===== src/rtl/dff_chain_loader.sv =====
// ---------------------------------------------------------------------------
// dff_chain_loader
//
// Sequencing controller that serially loads a WIDTH-bit configuration word
// into an external chain of D flip-flops. The chain captures on the falling
// edge of clk, while this controller updates on the rising edge, so every
// chain-facing output is stable for half a cycle before the chain samples it.
//
// Ports:
//   clk        - single clock, all state updates on the rising edge
//   reset      - synchronous, active-low controller reset
//   start      - load request, accepted only while ready=1
//   abort      - cancel request, honoured only in CLEAR or SHIFT
//   cfg_data   - word to load, sampled only on the accepting edge
//   ready      - 1 only when idle
//   busy       - 1 whenever not idle
//   ser_d      - serial data to the chain D input (0 outside SHIFT)
//   shift_en   - chain shift enable (1 only in SHIFT)
//   chain_clr  - drives the chain flop reset pins (CLEAR and ABORT)
//   latch      - one-cycle strobe copying the chain to the holding register
//   done       - one-cycle completion pulse
//   aborted    - one-cycle pulse marking a cancelled load
// ---------------------------------------------------------------------------
module dff_chain_loader #(
   parameter int WIDTH     = 8,
   parameter int CNT_W     = 4,
   parameter bit MSB_FIRST = 1'b1
) (
   input  logic             clk,
   input  logic             reset,
   input  logic             start,
   input  logic             abort,
   input  logic [WIDTH-1:0] cfg_data,
   output logic             ready,
   output logic             busy,
   output logic             ser_d,
   output logic             shift_en,
   output logic             chain_clr,
   output logic             latch,
   output logic             done,
   output logic             aborted
);

   typedef enum logic [2:0] {
      IDLE,
      CLEAR,
      SHIFT,
      LATCH,
      DONE,
      ABORT
   } state_t;

   localparam logic [CNT_W-1:0] LAST_SHIFT = CNT_W'(WIDTH - 1);

   state_t             state;
   state_t             state_nxt;
   logic [WIDTH-1:0]   shadow;
   logic [WIDTH-1:0]   shadow_nxt;
   logic [CNT_W-1:0]   count;
   logic [CNT_W-1:0]   count_nxt;
   logic               out_bit_nxt;

   // Next-state, shadow and counter logic. The shadow register always shifts
   // toward the end that feeds ser_d, so the bit to emit next is simply the
   // output-end bit of the shadow. Leaving SHIFT (to LATCH or ABORT) parks the
   // counter at zero so it never runs past WIDTH-1. An abort on the final
   // shift edge wins over the LATCH transition.
   always_comb begin
      state_nxt  = state;
      shadow_nxt = shadow;
      count_nxt  = count;
      case (state)
         IDLE: begin
            if (start) begin
               shadow_nxt = cfg_data;
               count_nxt  = '0;
               state_nxt  = CLEAR;
            end
         end
         CLEAR: begin
            state_nxt = abort ? ABORT : SHIFT;
         end
         SHIFT: begin
            shadow_nxt = MSB_FIRST ? (shadow << 1) : (shadow >> 1);
            if (abort) begin
               state_nxt = ABORT;
               count_nxt = '0;
            end else if (count == LAST_SHIFT) begin
               state_nxt = LATCH;
               count_nxt = '0;
            end else begin
               count_nxt = count + 1'b1;
            end
         end
         LATCH:   state_nxt = DONE;
         DONE:    state_nxt = IDLE;
         ABORT:   state_nxt = IDLE;
         default: state_nxt = IDLE;
      endcase
      out_bit_nxt = MSB_FIRST ? shadow_nxt[WIDTH-1] : shadow_nxt[0];
   end

   // State, shadow, counter and all outputs are registered together. Outputs
   // are decoded from the next state so they line up with the state register
   // and carry no combinational path from the inputs.
   always_ff @(posedge clk) begin
      if (!reset) begin
         state     <= IDLE;
         shadow    <= '0;
         count     <= '0;
         ready     <= 1'b1;
         busy      <= 1'b0;
         ser_d     <= 1'b0;
         shift_en  <= 1'b0;
         chain_clr <= 1'b0;
         latch     <= 1'b0;
         done      <= 1'b0;
         aborted   <= 1'b0;
      end else begin
         state     <= state_nxt;
         shadow    <= shadow_nxt;
         count     <= count_nxt;
         ready     <= (state_nxt == IDLE);
         busy      <= (state_nxt != IDLE);
         ser_d     <= (state_nxt == SHIFT) && out_bit_nxt;
         shift_en  <= (state_nxt == SHIFT);
         chain_clr <= (state_nxt == CLEAR) || (state_nxt == ABORT);
         latch     <= (state_nxt == LATCH);
         done      <= (state_nxt == DONE);
         aborted   <= (state_nxt == ABORT);
      end
   end

endmodule


===== config.mk =====
export PLATFORM = ihp-sg13g2
export DESIGN_NAME = dff_chain_loader
export DESIGN_NICKNAME = d
export VERILOG_FILES = /design/src/rtl/dff_chain_loader.sv
export SDC_FILE = /design/constraint.sdc
export NUM_CORES = 1
export LEC_CHECK = 0
export BUFFER_PORTS_ARGS = -buffer_cell sg13g2_buf_2
export CAP_MARGIN = 5
export CELL_PAD_IN_SITES_DETAIL_PLACEMENT = 0
export CELL_PAD_IN_SITES_GLOBAL_PLACEMENT = 1
export CORE_MARGIN = 22
export CORE_UTILIZATION = 23
export CTS_CLUSTER_SIZE = 5
export DETAILED_ROUTE_END_ITERATION = 6
export MAX_ROUTING_LAYER = Metal4
export PLACE_DENSITY_LB_ADDON = 0.1
export SLEW_MARGIN = 20
export SYNTH_ARGS = -nofsm -noshare
export SYNTH_HDL_FRONTEND = slang
export SYNTH_SLANG_ARGS = --single-unit

===== constraint.sdc =====
create_clock -name clk -period 1.6 [get_ports clk]
set_input_delay 0.32 -clock clk [delete_from_list [all_inputs] [get_ports clk]]
set_output_delay 0.32 -clock clk [all_outputs]
set_load 0.01 [all_outputs]

==> summary.txt, run 1 <==
STA
  • Worst slew margin: between 80% and 90%
  • Min cycle time layout: around 1.0 ns
  • Max frequency: roughly 0.96 GHz
  • Hold violation count in the final report: 0
  • Post-route clock period utilization: roughly two thirds
  • RSZ-0062 raised after global routing: false
  • Setup Skew: between 0.007 and 0.008 ns
  • Final setup fails: 0
  • TNS Setup: 0 ns
  • Max-fanout violation count: 0
  • Slew @ Worst Pin: ~0.33 ns
  • Hold_ws: just over 0.3 ns
  • Slew Limit Fails: 0

GRT
  • Grt Metal3 use: roughly 4.6%
  • Initial antenna violation count: 0
  • Metal4 Use GR: less than 1%
  • Largest net degree at the start of global routing: 9
  • GR Util All Layers: under 10%
  • Grt ovf: 0
  • First-pass GRT wire length: ~5600 um
  • Number of global-route vias before repair: roughly 900
  • GR peak layer: Metal2
  • Metal2 usage: under 10%

Die
  • TAP cells: 0
  • Chip Height: 137 um
  • Floorplan Core Area: between 8000 and 9000 um2
  • Row count: 24
  • I/O Pins: 20
  • Initial Utilization: between 20% and 30%
  • DIE WIDTH: about 140 um
  • Die footprint: between 15,000 and 20,000 um2

Logic synthesis
  • Ys flop type: dfrbpq_1
  • Yosys warnings: 1
  • Synthesized cell area: just under 2000 um2
  • Area leader, netlist: dfrbpq_1
  • Sequential-to-total area share from yosys stat: between 50% and 60%
  • Most frequent cell after synthesis: dfrbpq_1
  • Distinct cells, synth: 29
  • Post-synth top area share: ~57%
  • Top cells by area, synth: dfrbpq_1 (57%), a21oi_1 (7.4%), nand2_1 (4.0%)
  • Syn avg cell area: about 18 um2
  • Synth Instances: 111
  • Top cells by count, synth: dfrbpq_1 (23), a21oi_1 (16), nand2_1 (11)
  • Synthesized flop and latch total: 23

Cells and area
  • Diode count: 0
  • Final Core Density: around 28%
  • Area growth syn-to-layout: 17.1%
  • Fillers: slightly below 600
  • Layout cell share with drive strength beyond 1: 18.6%
  • Final #Nets: 169

Clock network
  • Deepest clock path buffer count: 2
  • CTS resizes: 0
  • Clock transition at path regs: approximately 0.050 ns
  • Clk root buf: buf_4
  • Cts hold-fix bufs: 0
  • Inserted Clock Buffers: 5
  • # H-tree levels: 2
  • # Post-CTS Setup Buffers: 0
  • CTS Sinks: 23
  • CTS tree: built
  • Skew-Pair Late Insertion Delay: roughly 0.19 ns

Critical path
  • Reg2Reg Setup Slack: 0.56 ns
  • Crit Path Max Fanout: 8
  • Required time worst endpoint: ~1.7 ns
  • R2R cell count: 5
  • Setup crit start: state[2]
  • CP Capture Type: register
  • FF-to-FF End: count[1]
  • Crit path to: count[1]
  • Critical Path Source Type: register
  • WS Path Type: reg2reg
  • Critical path arrival: 1.12 ns
  • R2R Path Start: state[2]

Place
  • # port buffers: 19
  • Hpwl dp: around 2700 um
  • Final Wtd Congestion: between 0.5 and 0.6

Drt
  • DRT iter0 DRCs: 31
  • WL final: about 3500 um
  • Detailed-route vias per instance: approximately 5.3
  • Router iterations before antenna repair: 3
  • Wire per inst: 22.8 um
  • Via count: 827
  • Remaining DRCs: 0
  • Antenna Nets Post-Route: 0

Power
  • Pwr per Cell Area: about 510 nW/um2
  • VDD IR max: roughly 0.0025 V
  • LEAKAGE: about 380 nW

Status
  • Status: complete, no violations

Flow run
  • Max-cap violations: 0

Hold path
  • HP Class: reg2reg
## flip-flops by register name (all words and copies together), names as in the netlist
register	count
shadow	8
count	4
state	3
aborted	1
busy	1
chain_clr	1
done	1
latch	1
ready	1
ser_d	1
shift_en	1
## area by class of cell
cell class,count,area [um2],area share (%)
Sequential cell,23,1130,48.7
Multi-Input combinational cell,73,693,30.0
Timing Repair Buffer,23,201,8.71
Tie cell,23,167,7.22
Clock buffer,5,72.6,3.14
Inverter,8,45.4,1.96
Clock inverter,1,5.44,0.235
## critical path, stage by stage (launching register included)
cell,delay [ns]
dfrbpq_1,0.20
nor2_1,0.12
o21ai_1,0.20
buf_1,0.20
o21ai_1,0.13
a21oi_1,0.07
## per-stage QoR
stage / cell area, um2 / worst slack (ns) / instances / power (mW)
3_3_place_gp: 2230 / 0.404 / 150 / 0.937
4_1_cts: 2310 / 0.531 / 156 / 1.19
2_1_floorplan: 2130 / 0.729 / 133 / 0.913
3_5_place_dp: 2230 / 0.359 / 150 / 0.936
5_1_grt: 2310 / 0.439 / 156 / 1.23
6_report: 2310 / 0.558 / 156 / 1.17
## layer usage
metal   up-vias  wire length (um)
Metal2      359              1970
Metal5        -                 0
Metal1      464                 -
Metal3        4              1570
Metal4        0                15
## cell families after synthesis
group	Yosys count	share of synthesized area (%)
xor+xnor	1	0.735
other cells	1	0.368
buf+inv	14	7.45
simple gates	42	19.5
compound gates	30	14.9
flops	23	57.1
## how the worst min path moves through the flow
stage | depth (start not counted) | start | slack [ns] | endpoint
2_1_floorplan | 2 | count[3] | 0.27 | count[3]
6_report | 2 | shadow[5] | 0.30 | shadow[5]
4_1_cts | 2 | shadow[3] | 0.31 | shadow[3]
3_5_place_dp | 2 | shadow[4] | 0.29 | shadow[4]
5_1_grt | 2 | shadow[5] | 0.32 | shadow[5]
3_3_place_gp | 2 | shadow[2] | 0.29 | shadow[2]
## where the power goes
group | total [mW] | switching [mW] | internal, mW
clock network | 0.251 | 0.133 | 0.117
registers | 0.820 | 0.00805 | 0.812
logic | 0.103 | 0.0648 | 0.0382
## cell usage in the layout (no fill, tap or decap), drive strengths merged
cell type,n
buf,28
dfrbpq,23
tiehi,23
a21oi,17
nand2,11
nor2,10
inv,9
a22oi,7
nor3,6
o21ai,5
nand2b,3
nand3b,3
and2,2
nor4,2
xnor2,1
nor2b,1
or2,1
a21o,1
nand3,1
or3,1
nand4,1
No activity file was read; power rests on OpenSTA's default activity.
==> run 2, diff against run 1 <==
==> constraint.sdc (replaced) <==
create_clock -name clk -period 0.9 [get_ports clk]
set_input_delay 0.18 -clock clk [delete_from_list [all_inputs] [get_ports clk]]
set_output_delay 0.18 -clock clk [all_outputs]
set_load 0.01 [all_outputs]
==> run 2 against run 1 <==
Sequential share of layout area is 4.4 points lower. Largest cell class unchanged. Combinational power increased by 130%. Final cell count rose by 13%. Non-clock buffer count up 21. Clock skew is 0.00066 ns lower. Maximum frequency increased by 20%. Global-route usage is the same. Critical path depth unchanged. Power grew 82%.
==> summary.txt, run 2 (synthesis gave the netlist of run 1 again) <==
Die
  • Row count: 24 (unchanged)
  • I/O Pins: 20 (unchanged)
  • Die footprint: 18,700 um2 (unchanged)
  • TAP cells: 0 (unchanged)
  • DIE WIDTH: 137 um (unchanged)
  • Floorplan Core Area: 8360 um2 (unchanged)
  • Chip Height: 137 um (unchanged)
  • Initial Utilization: 23.6% (unchanged)

GRT
  • Largest net degree at the start of global routing: 9 (unchanged)
  • Initial antenna violation count: 0 (unchanged)
  • GR Util All Layers: 4.03% (unchanged)
  • First-pass GRT wire length: 5670 um (+1.8%)
  • Number of global-route vias before repair: 950 (+5.7%)
  • Grt ovf: 0 (unchanged)

STA
  • Max frequency: 1.15 GHz (+20%)
  • Min cycle time layout: 0.867 ns (-0.175 ns)
  • Max-fanout violation count: 0 (unchanged)
  • Slew @ Worst Pin: 0.167 ns (-0.159 ns)
  • TNS Setup: 0 ns (unchanged)
  • Hold violation count in the final report: 0 (unchanged)
  • Slew Limit Fails: 0 (unchanged)
  • RSZ-0062 raised after global routing: true
  • Worst slew margin: 93.4% (+6.4 points)
  • Post-route clock period utilization: 96.3% (+31 points)
  • Final setup fails: 0 (unchanged)
  • Setup Skew: 0.00648 ns (-0.000664 ns)

Clock network
  • Clk root buf: buf_4
  • CTS Sinks: 23 (unchanged)
  • Skew-Pair Late Insertion Delay: 0.19 ns (about the same)
  • Inserted Clock Buffers: 5 (unchanged)
  • CTS tree: built
  • Clock transition at path regs: 0.04 ns (about the same)
  • # H-tree levels: 2 (unchanged)
  • Deepest clock path buffer count: 2 (unchanged)
  • Cts hold-fix bufs: 0 (unchanged)

Power
  • Power Total: 2.14 mW (+82%)
  • VDD IR max: 0.00924 V (+270%)
  • LEAKAGE: 366 nW (-3.8%)
  • Pwr per Cell Area: 836 nW/um2 (+65%)

Hold path
  • HP Class: in2reg

Cells and area
  • Layout cell share with drive strength beyond 1: 24.9% (+6.3 points)
  • Register area: 1130 um2 (+0.48%)
  • Biggest regs: shadow: 8 flops, count: 4 flops, state: 3 flops
  • Diode count: 0 (unchanged)
  • Area growth syn-to-layout: 29.4%
  • Most frequent cells in the layout: tiehi (23), buf_2 (23), dfrbpq_1 (20), buf_1 (16), a21oi_1 (15)
  • Fillers: 591 (unchanged)
  • Top reg by flops: shadow
  • Max reg flops: 8 (unchanged)
  • Final #Nets: 190 (+12%)
  • Area of the multi-input gates: 704 um2 (+1.6%)

Drt
  • Router iterations before antenna repair: 3 (unchanged)
  • Remaining DRCs: 0 (unchanged)
  • Antenna Nets Post-Route: 0 (unchanged)
  • Wire per inst: 20.5 um (-10%)
  • Metal4 wire len: 5 um (-67%)
  • Via count: 880 (+6.4%)
  • Detailed-route vias per instance: 4.97 (-6.2%)
  • DRT iter0 DRCs: 22 (-29%)
  • Wl on Metal2: 1980 um (+0.81%)
  • Metal3 routed WL: 1630 um (+4.1%)
  • WL final: 3620 um (+2.0%)

Critical path
  • Required time worst endpoint: 0.97 ns (-0.71 ns)
  • Crit Path Max Fanout: 6 (-2)
  • CP Capture Type: register
  • Critical path arrival: 0.93 ns (-0.19 ns)
  • WS Path Type: reg2reg
  • Critical Path Source Type: register

Place
  • # port buffers: 19 (unchanged)
  • Final Wtd Congestion: 0.587 (-0.31%)
  • Hpwl dp: 2860 um (+5.2%)

Status
  • Status: complete, no violations

Flow run
  • Max-cap violations: 0 (unchanged)
==> run 2: cell types whose count changed in the layout (fill, tap and decap cells not counted), moves of 2 or more <==
| cell | before | now |
|---|---|---|
| buf_1 | 4 | 16 |
| buf_2 | 19 | 23 |
| buf_4 | 5 | 7 |
| buf_8 | 0 | 3 |
| dfrbpq_1 | 23 | 20 |
| dfrbpq_2 | 0 | 3 |
==> run 2: layout make-up <==
type	instances	area share, %
sequential	23	44.3
multi-input combinational	73	27.6
tie	23	6.53
clock buffer	5	2.84
inverter	8	1.92
timing repair buffer	44	16.6
clock inverter	1	0.213
==> run 2: report_power, final <==
part	switching (mW)	total (mW)	internal, mW
clock	0.228	0.437	0.208
combinational	0.125	0.237	0.112
sequential	0.0158	1.46	1.45
==> run 2: per-layer routing <==
| layer | vias up | part of all wire (%) | GRT usage [%] |
|---|---|---|---|
| Metal3 | 2 | 45 | 4.74 |
| Metal1 | 512 | - | - |
| Metal5 | - | 0 | - |
| Metal2 | 366 | 55 | 7.11 |
| Metal4 | 0 | 0.14 | 0 |
==> run 2: critical path: stages, from the launching register on <==
cell      delay (ns)
dfrbpq_2        0.22
buf_8           0.09
xnor2_1         0.09
or3_1           0.19
buf_1           0.09
a21oi_2         0.06
==> run 2: stage by stage <==
stage	hold WS, ns	util (%)	setup WS [ns]	instance area, um2	instances
6_report	0.199	30.6	0.0331	2550	177
4_1_cts	0.192	29.5	0.000980	2470	172
5_1_grt	0.194	30.6	-0.0399	2550	177
2_1_floorplan	0.269	-	0.0753	2130	133
3_5_place_dp	0.291	28.4	-0.0322	2370	164
3_3_place_gp	0.286	28.4	-0.0321	2370	164
==> run 2: timing repair <==
action                                  CTS  global route
endpoints found under the setup margin   14            15
pin swaps                                 2             6
hold endpoints to repair                  0             0
setup buffers                             2             5
resized for setup                         1            12
==> run 2: path summary, 6_finish.rpt <==
check	to	cells past startpoint	slack [ns]	startpoint
setup / recovery	ser_d	5	0.03	state[1]
hold / removal	count[2]	3	0.20	reset
setup reg to reg	ser_d	5	0.03	state[1]
hold reg to reg	shadow[6]	2	0.30	shadow[6]
==> run 3, diff against run 2 <==
--- a/config.mk
+++ b/config.mk
@@ -13,8 +13,10 @@
 export CORE_UTILIZATION = 23
 export CTS_CLUSTER_SIZE = 5
 export DETAILED_ROUTE_END_ITERATION = 6
+export GPL_ROUTABILITY_DRIVEN = 1
 export MAX_ROUTING_LAYER = Metal4
 export PLACE_DENSITY_LB_ADDON = 0.1
+export RECOVER_POWER = 100
 export SLEW_MARGIN = 20
 export SYNTH_ARGS = -nofsm -noshare
 export SYNTH_HDL_FRONTEND = slang
==> run 3 against run 2 <==
Critical endpoint unchanged. Clock power about the same. Register-to-register slack is essentially flat. Non-clock buffer count is the same. Core utilization decreased by 0.20 points. First-iteration DRC count down 14%. Sequential share of layout area up 0.21 points. Largest power group unchanged. Clock skew about the same. Critical path depth stayed put.
==> summary.txt, run 3 (synthesis gave the netlist of run 1 again) <==
Clock network
  • CTS tree: built
  • Cts hold-fix bufs: 0 (unchanged)
  • Clock transition at path regs: 0.04 ns (about the same)
  • Inserted Clock Buffers: 5 (unchanged)
  • # H-tree levels: 2 (unchanged)
  • Clk root buf: buf_4
  • Deepest clock path buffer count: 2 (unchanged)
  • Skew-Pair Late Insertion Delay: 0.19 ns (about the same)
  • CTS Sinks: 23 (unchanged)

Drt
  • DR top layer: Metal4
  • Via count: 880 (unchanged)
  • WL final: 3610 um (-0.22%)
  • Metal3 routed WL: 1630 um (-0.25%)
  • Metal4 wire len: 5 um (unchanged)
  • Wl on Metal2: 1980 um (-0.20%)
  • Router iterations before antenna repair: 3 (unchanged)
  • Remaining DRCs: 0 (unchanged)
  • Antenna Nets Post-Route: 0 (unchanged)
  • Wire per inst: 20.4 um (-0.22%)
  • DRT iter0 DRCs: 19 (-14%)
  • Detailed-route vias per instance: 4.97 (unchanged)

Cells and area
  • Layout Cell Area excl Fill: 2540 um2 (-0.64%)
  • Most frequent cells in the layout: buf_1 (24), tiehi (23), dfrbpq_1 (21), a21oi_1 (15), buf_2 (15)
  • Top reg by flops: shadow
  • Diode count: 0 (unchanged)
  • Layout cell share with drive strength beyond 1: 19.8% (-5.1 points)
  • Max reg flops: 8 (unchanged)
  • Final #Nets: 190 (unchanged)
  • Biggest regs: shadow: 8 flops, count: 4 flops, state: 3 flops
  • Area growth syn-to-layout: 28.6%
  • Commonest non-fill, non-tap cell in the layout: buf_1

GRT
  • Initial antenna violation count: 0 (unchanged)
  • Largest net degree at the start of global routing: 9 (unchanged)
  • Number of global-route vias before repair: 950 (unchanged)
  • GR Util All Layers: 4.03% (unchanged)
  • First-pass GRT wire length: 5670 um (unchanged)
  • Grt ovf: 0 (unchanged)

STA
  • Slew @ Worst Pin: 0.167 ns (unchanged)
  • Final setup fails: 0 (unchanged)
  • RSZ-0062 raised after global routing: true
  • Slew Limit Fails: 0 (unchanged)
  • Hold violation count in the final report: 0 (unchanged)
  • Post-route clock period utilization: 96.6% (+0.27 points)
  • Max-fanout violation count: 0 (unchanged)
  • Setup Skew: 0.00647 ns (-0.0000114 ns)
  • Max frequency: 1.15 GHz (-0.28%)
  • Worst slew margin: 93.4% (unchanged)
  • Hold_ws: 0.199 ns (-0.0000110 ns)
  • Min cycle time layout: 0.869 ns (+0.00242 ns)

Hold path
  • HP Class: in2reg
  • Hold Path Stages: 3 (unchanged)

Critical path
  • Slowest stage cell, crit path: dfrbpq_2
  • Crit Path Max Fanout: 6 (unchanged)
  • WS Path Type: reg2reg
  • Critical path arrival: 0.94 ns (about the same)
  • Max incr delay on CP: 0.22 ns (about the same)
  • CP Capture Type: register
  • Critical Path Source Type: register
  • Critical Path, Cell by Cell: buf_8 -> xnor2_1 -> or3_1 -> buf_1 -> a21oi_2
  • R2R cell count: 5 (unchanged)
  • Required time worst endpoint: 0.97 ns (about the same)

Die
  • Chip Height: 137 um (unchanged)
  • Initial Utilization: 23.6% (unchanged)
  • I/O Pins: 20 (unchanged)
  • Die footprint: 18,700 um2 (unchanged)
  • Row count: 24 (unchanged)
  • DIE WIDTH: 137 um (unchanged)
  • TAP cells: 0 (unchanged)
  • Floorplan Core Area: 8360 um2 (unchanged)

Status
  • Status: complete, no violations

Place
  • Hpwl dp: 2860 um (unchanged)
  • Final Wtd Congestion: 0.587 (unchanged)
  • # port buffers: 19 (unchanged)
  • Placed cell areas: 2370 um2 (unchanged)

Power
  • VDD IR max: 0.00924 V (unchanged)
  • LEAKAGE: 366 nW (about the same)
  • Pwr per Cell Area: 840 nW/um2 (+0.42%)

Flow run
  • Max-cap violations: 0 (unchanged)
-- run 3: changes by cell type in the layout (fill, tap and decap cells not counted) --
cell,before,now
buf_1,16,24
dfrbpq_2,3,2
buf_2,23,15
dfrbpq_1,20,21
-- run 3: what timing repair did --
item / in CTS / in global routing
gates resized for setup: 1 / 12
pin swaps: 2 / 6
setup buffers: 2 / 5
setup endpoints to repair: 14 / 15
endpoints found under the hold margin: 0 / 0
-- run 3: per-stage QoR --
step	power, mW	setup WS, ns	util, %	cells	TNS (ns)
6_report	2.13	0.0306	30.4	177	0
5_1_grt	2.22	-0.0399	30.4	177	-0.161
4_1_cts	2.14	0.000980	29.5	172	0
3_3_place_gp	1.69	-0.0321	28.4	164	-0.174
3_5_place_dp	1.69	-0.0322	28.4	164	-0.187
2_1_floorplan	1.62	0.0753	-	133	0
-- run 3: final cells by class --
class | instances | area [um2]
inverters | 8 | 49.0
tie cells | 23 | 167
clock inverters | 1 | 5.44
flip-flops and latches | 23 | 1130
fillers | 596 | 5820
clock buffers | 5 | 72.6
repair buffers | 44 | 410
multi-input cells | 73 | 704
-- run 3: worst paths after layout --
| kind | end | startpoint | slack, ns |
|---|---|---|---|
| max | ser_d | state[1] | 0.03 |
| max reg2reg | ser_d | state[1] | 0.03 |
| min | count[2] | reset | 0.20 |
| min reg2reg | shadow[6] | shadow[6] | 0.30 |
-- run 3: critical path, delay by kind of cell (launching register included) --
family | cells | cell delay (ns)
and+or+nand+nor | 1 | 0.19
AOI/OAI and AO/OA | 1 | 0.06
DFF | 1 | 0.22
xor gates and xnor gates | 1 | 0.10
buffers and inverters | 2 | 0.18
-- run 3: power by group --
group          internal (mW)  switching (mW)
clock network          0.208           0.228
registers               1.45          0.0154
logic                  0.108           0.125
-- run 3: per-layer routing --
layer	vias to the layer above	track usage, %
Metal5	-	-
Metal4	0	0
Metal3	2	4.74
Metal2	366	7.11
Metal1	512	-
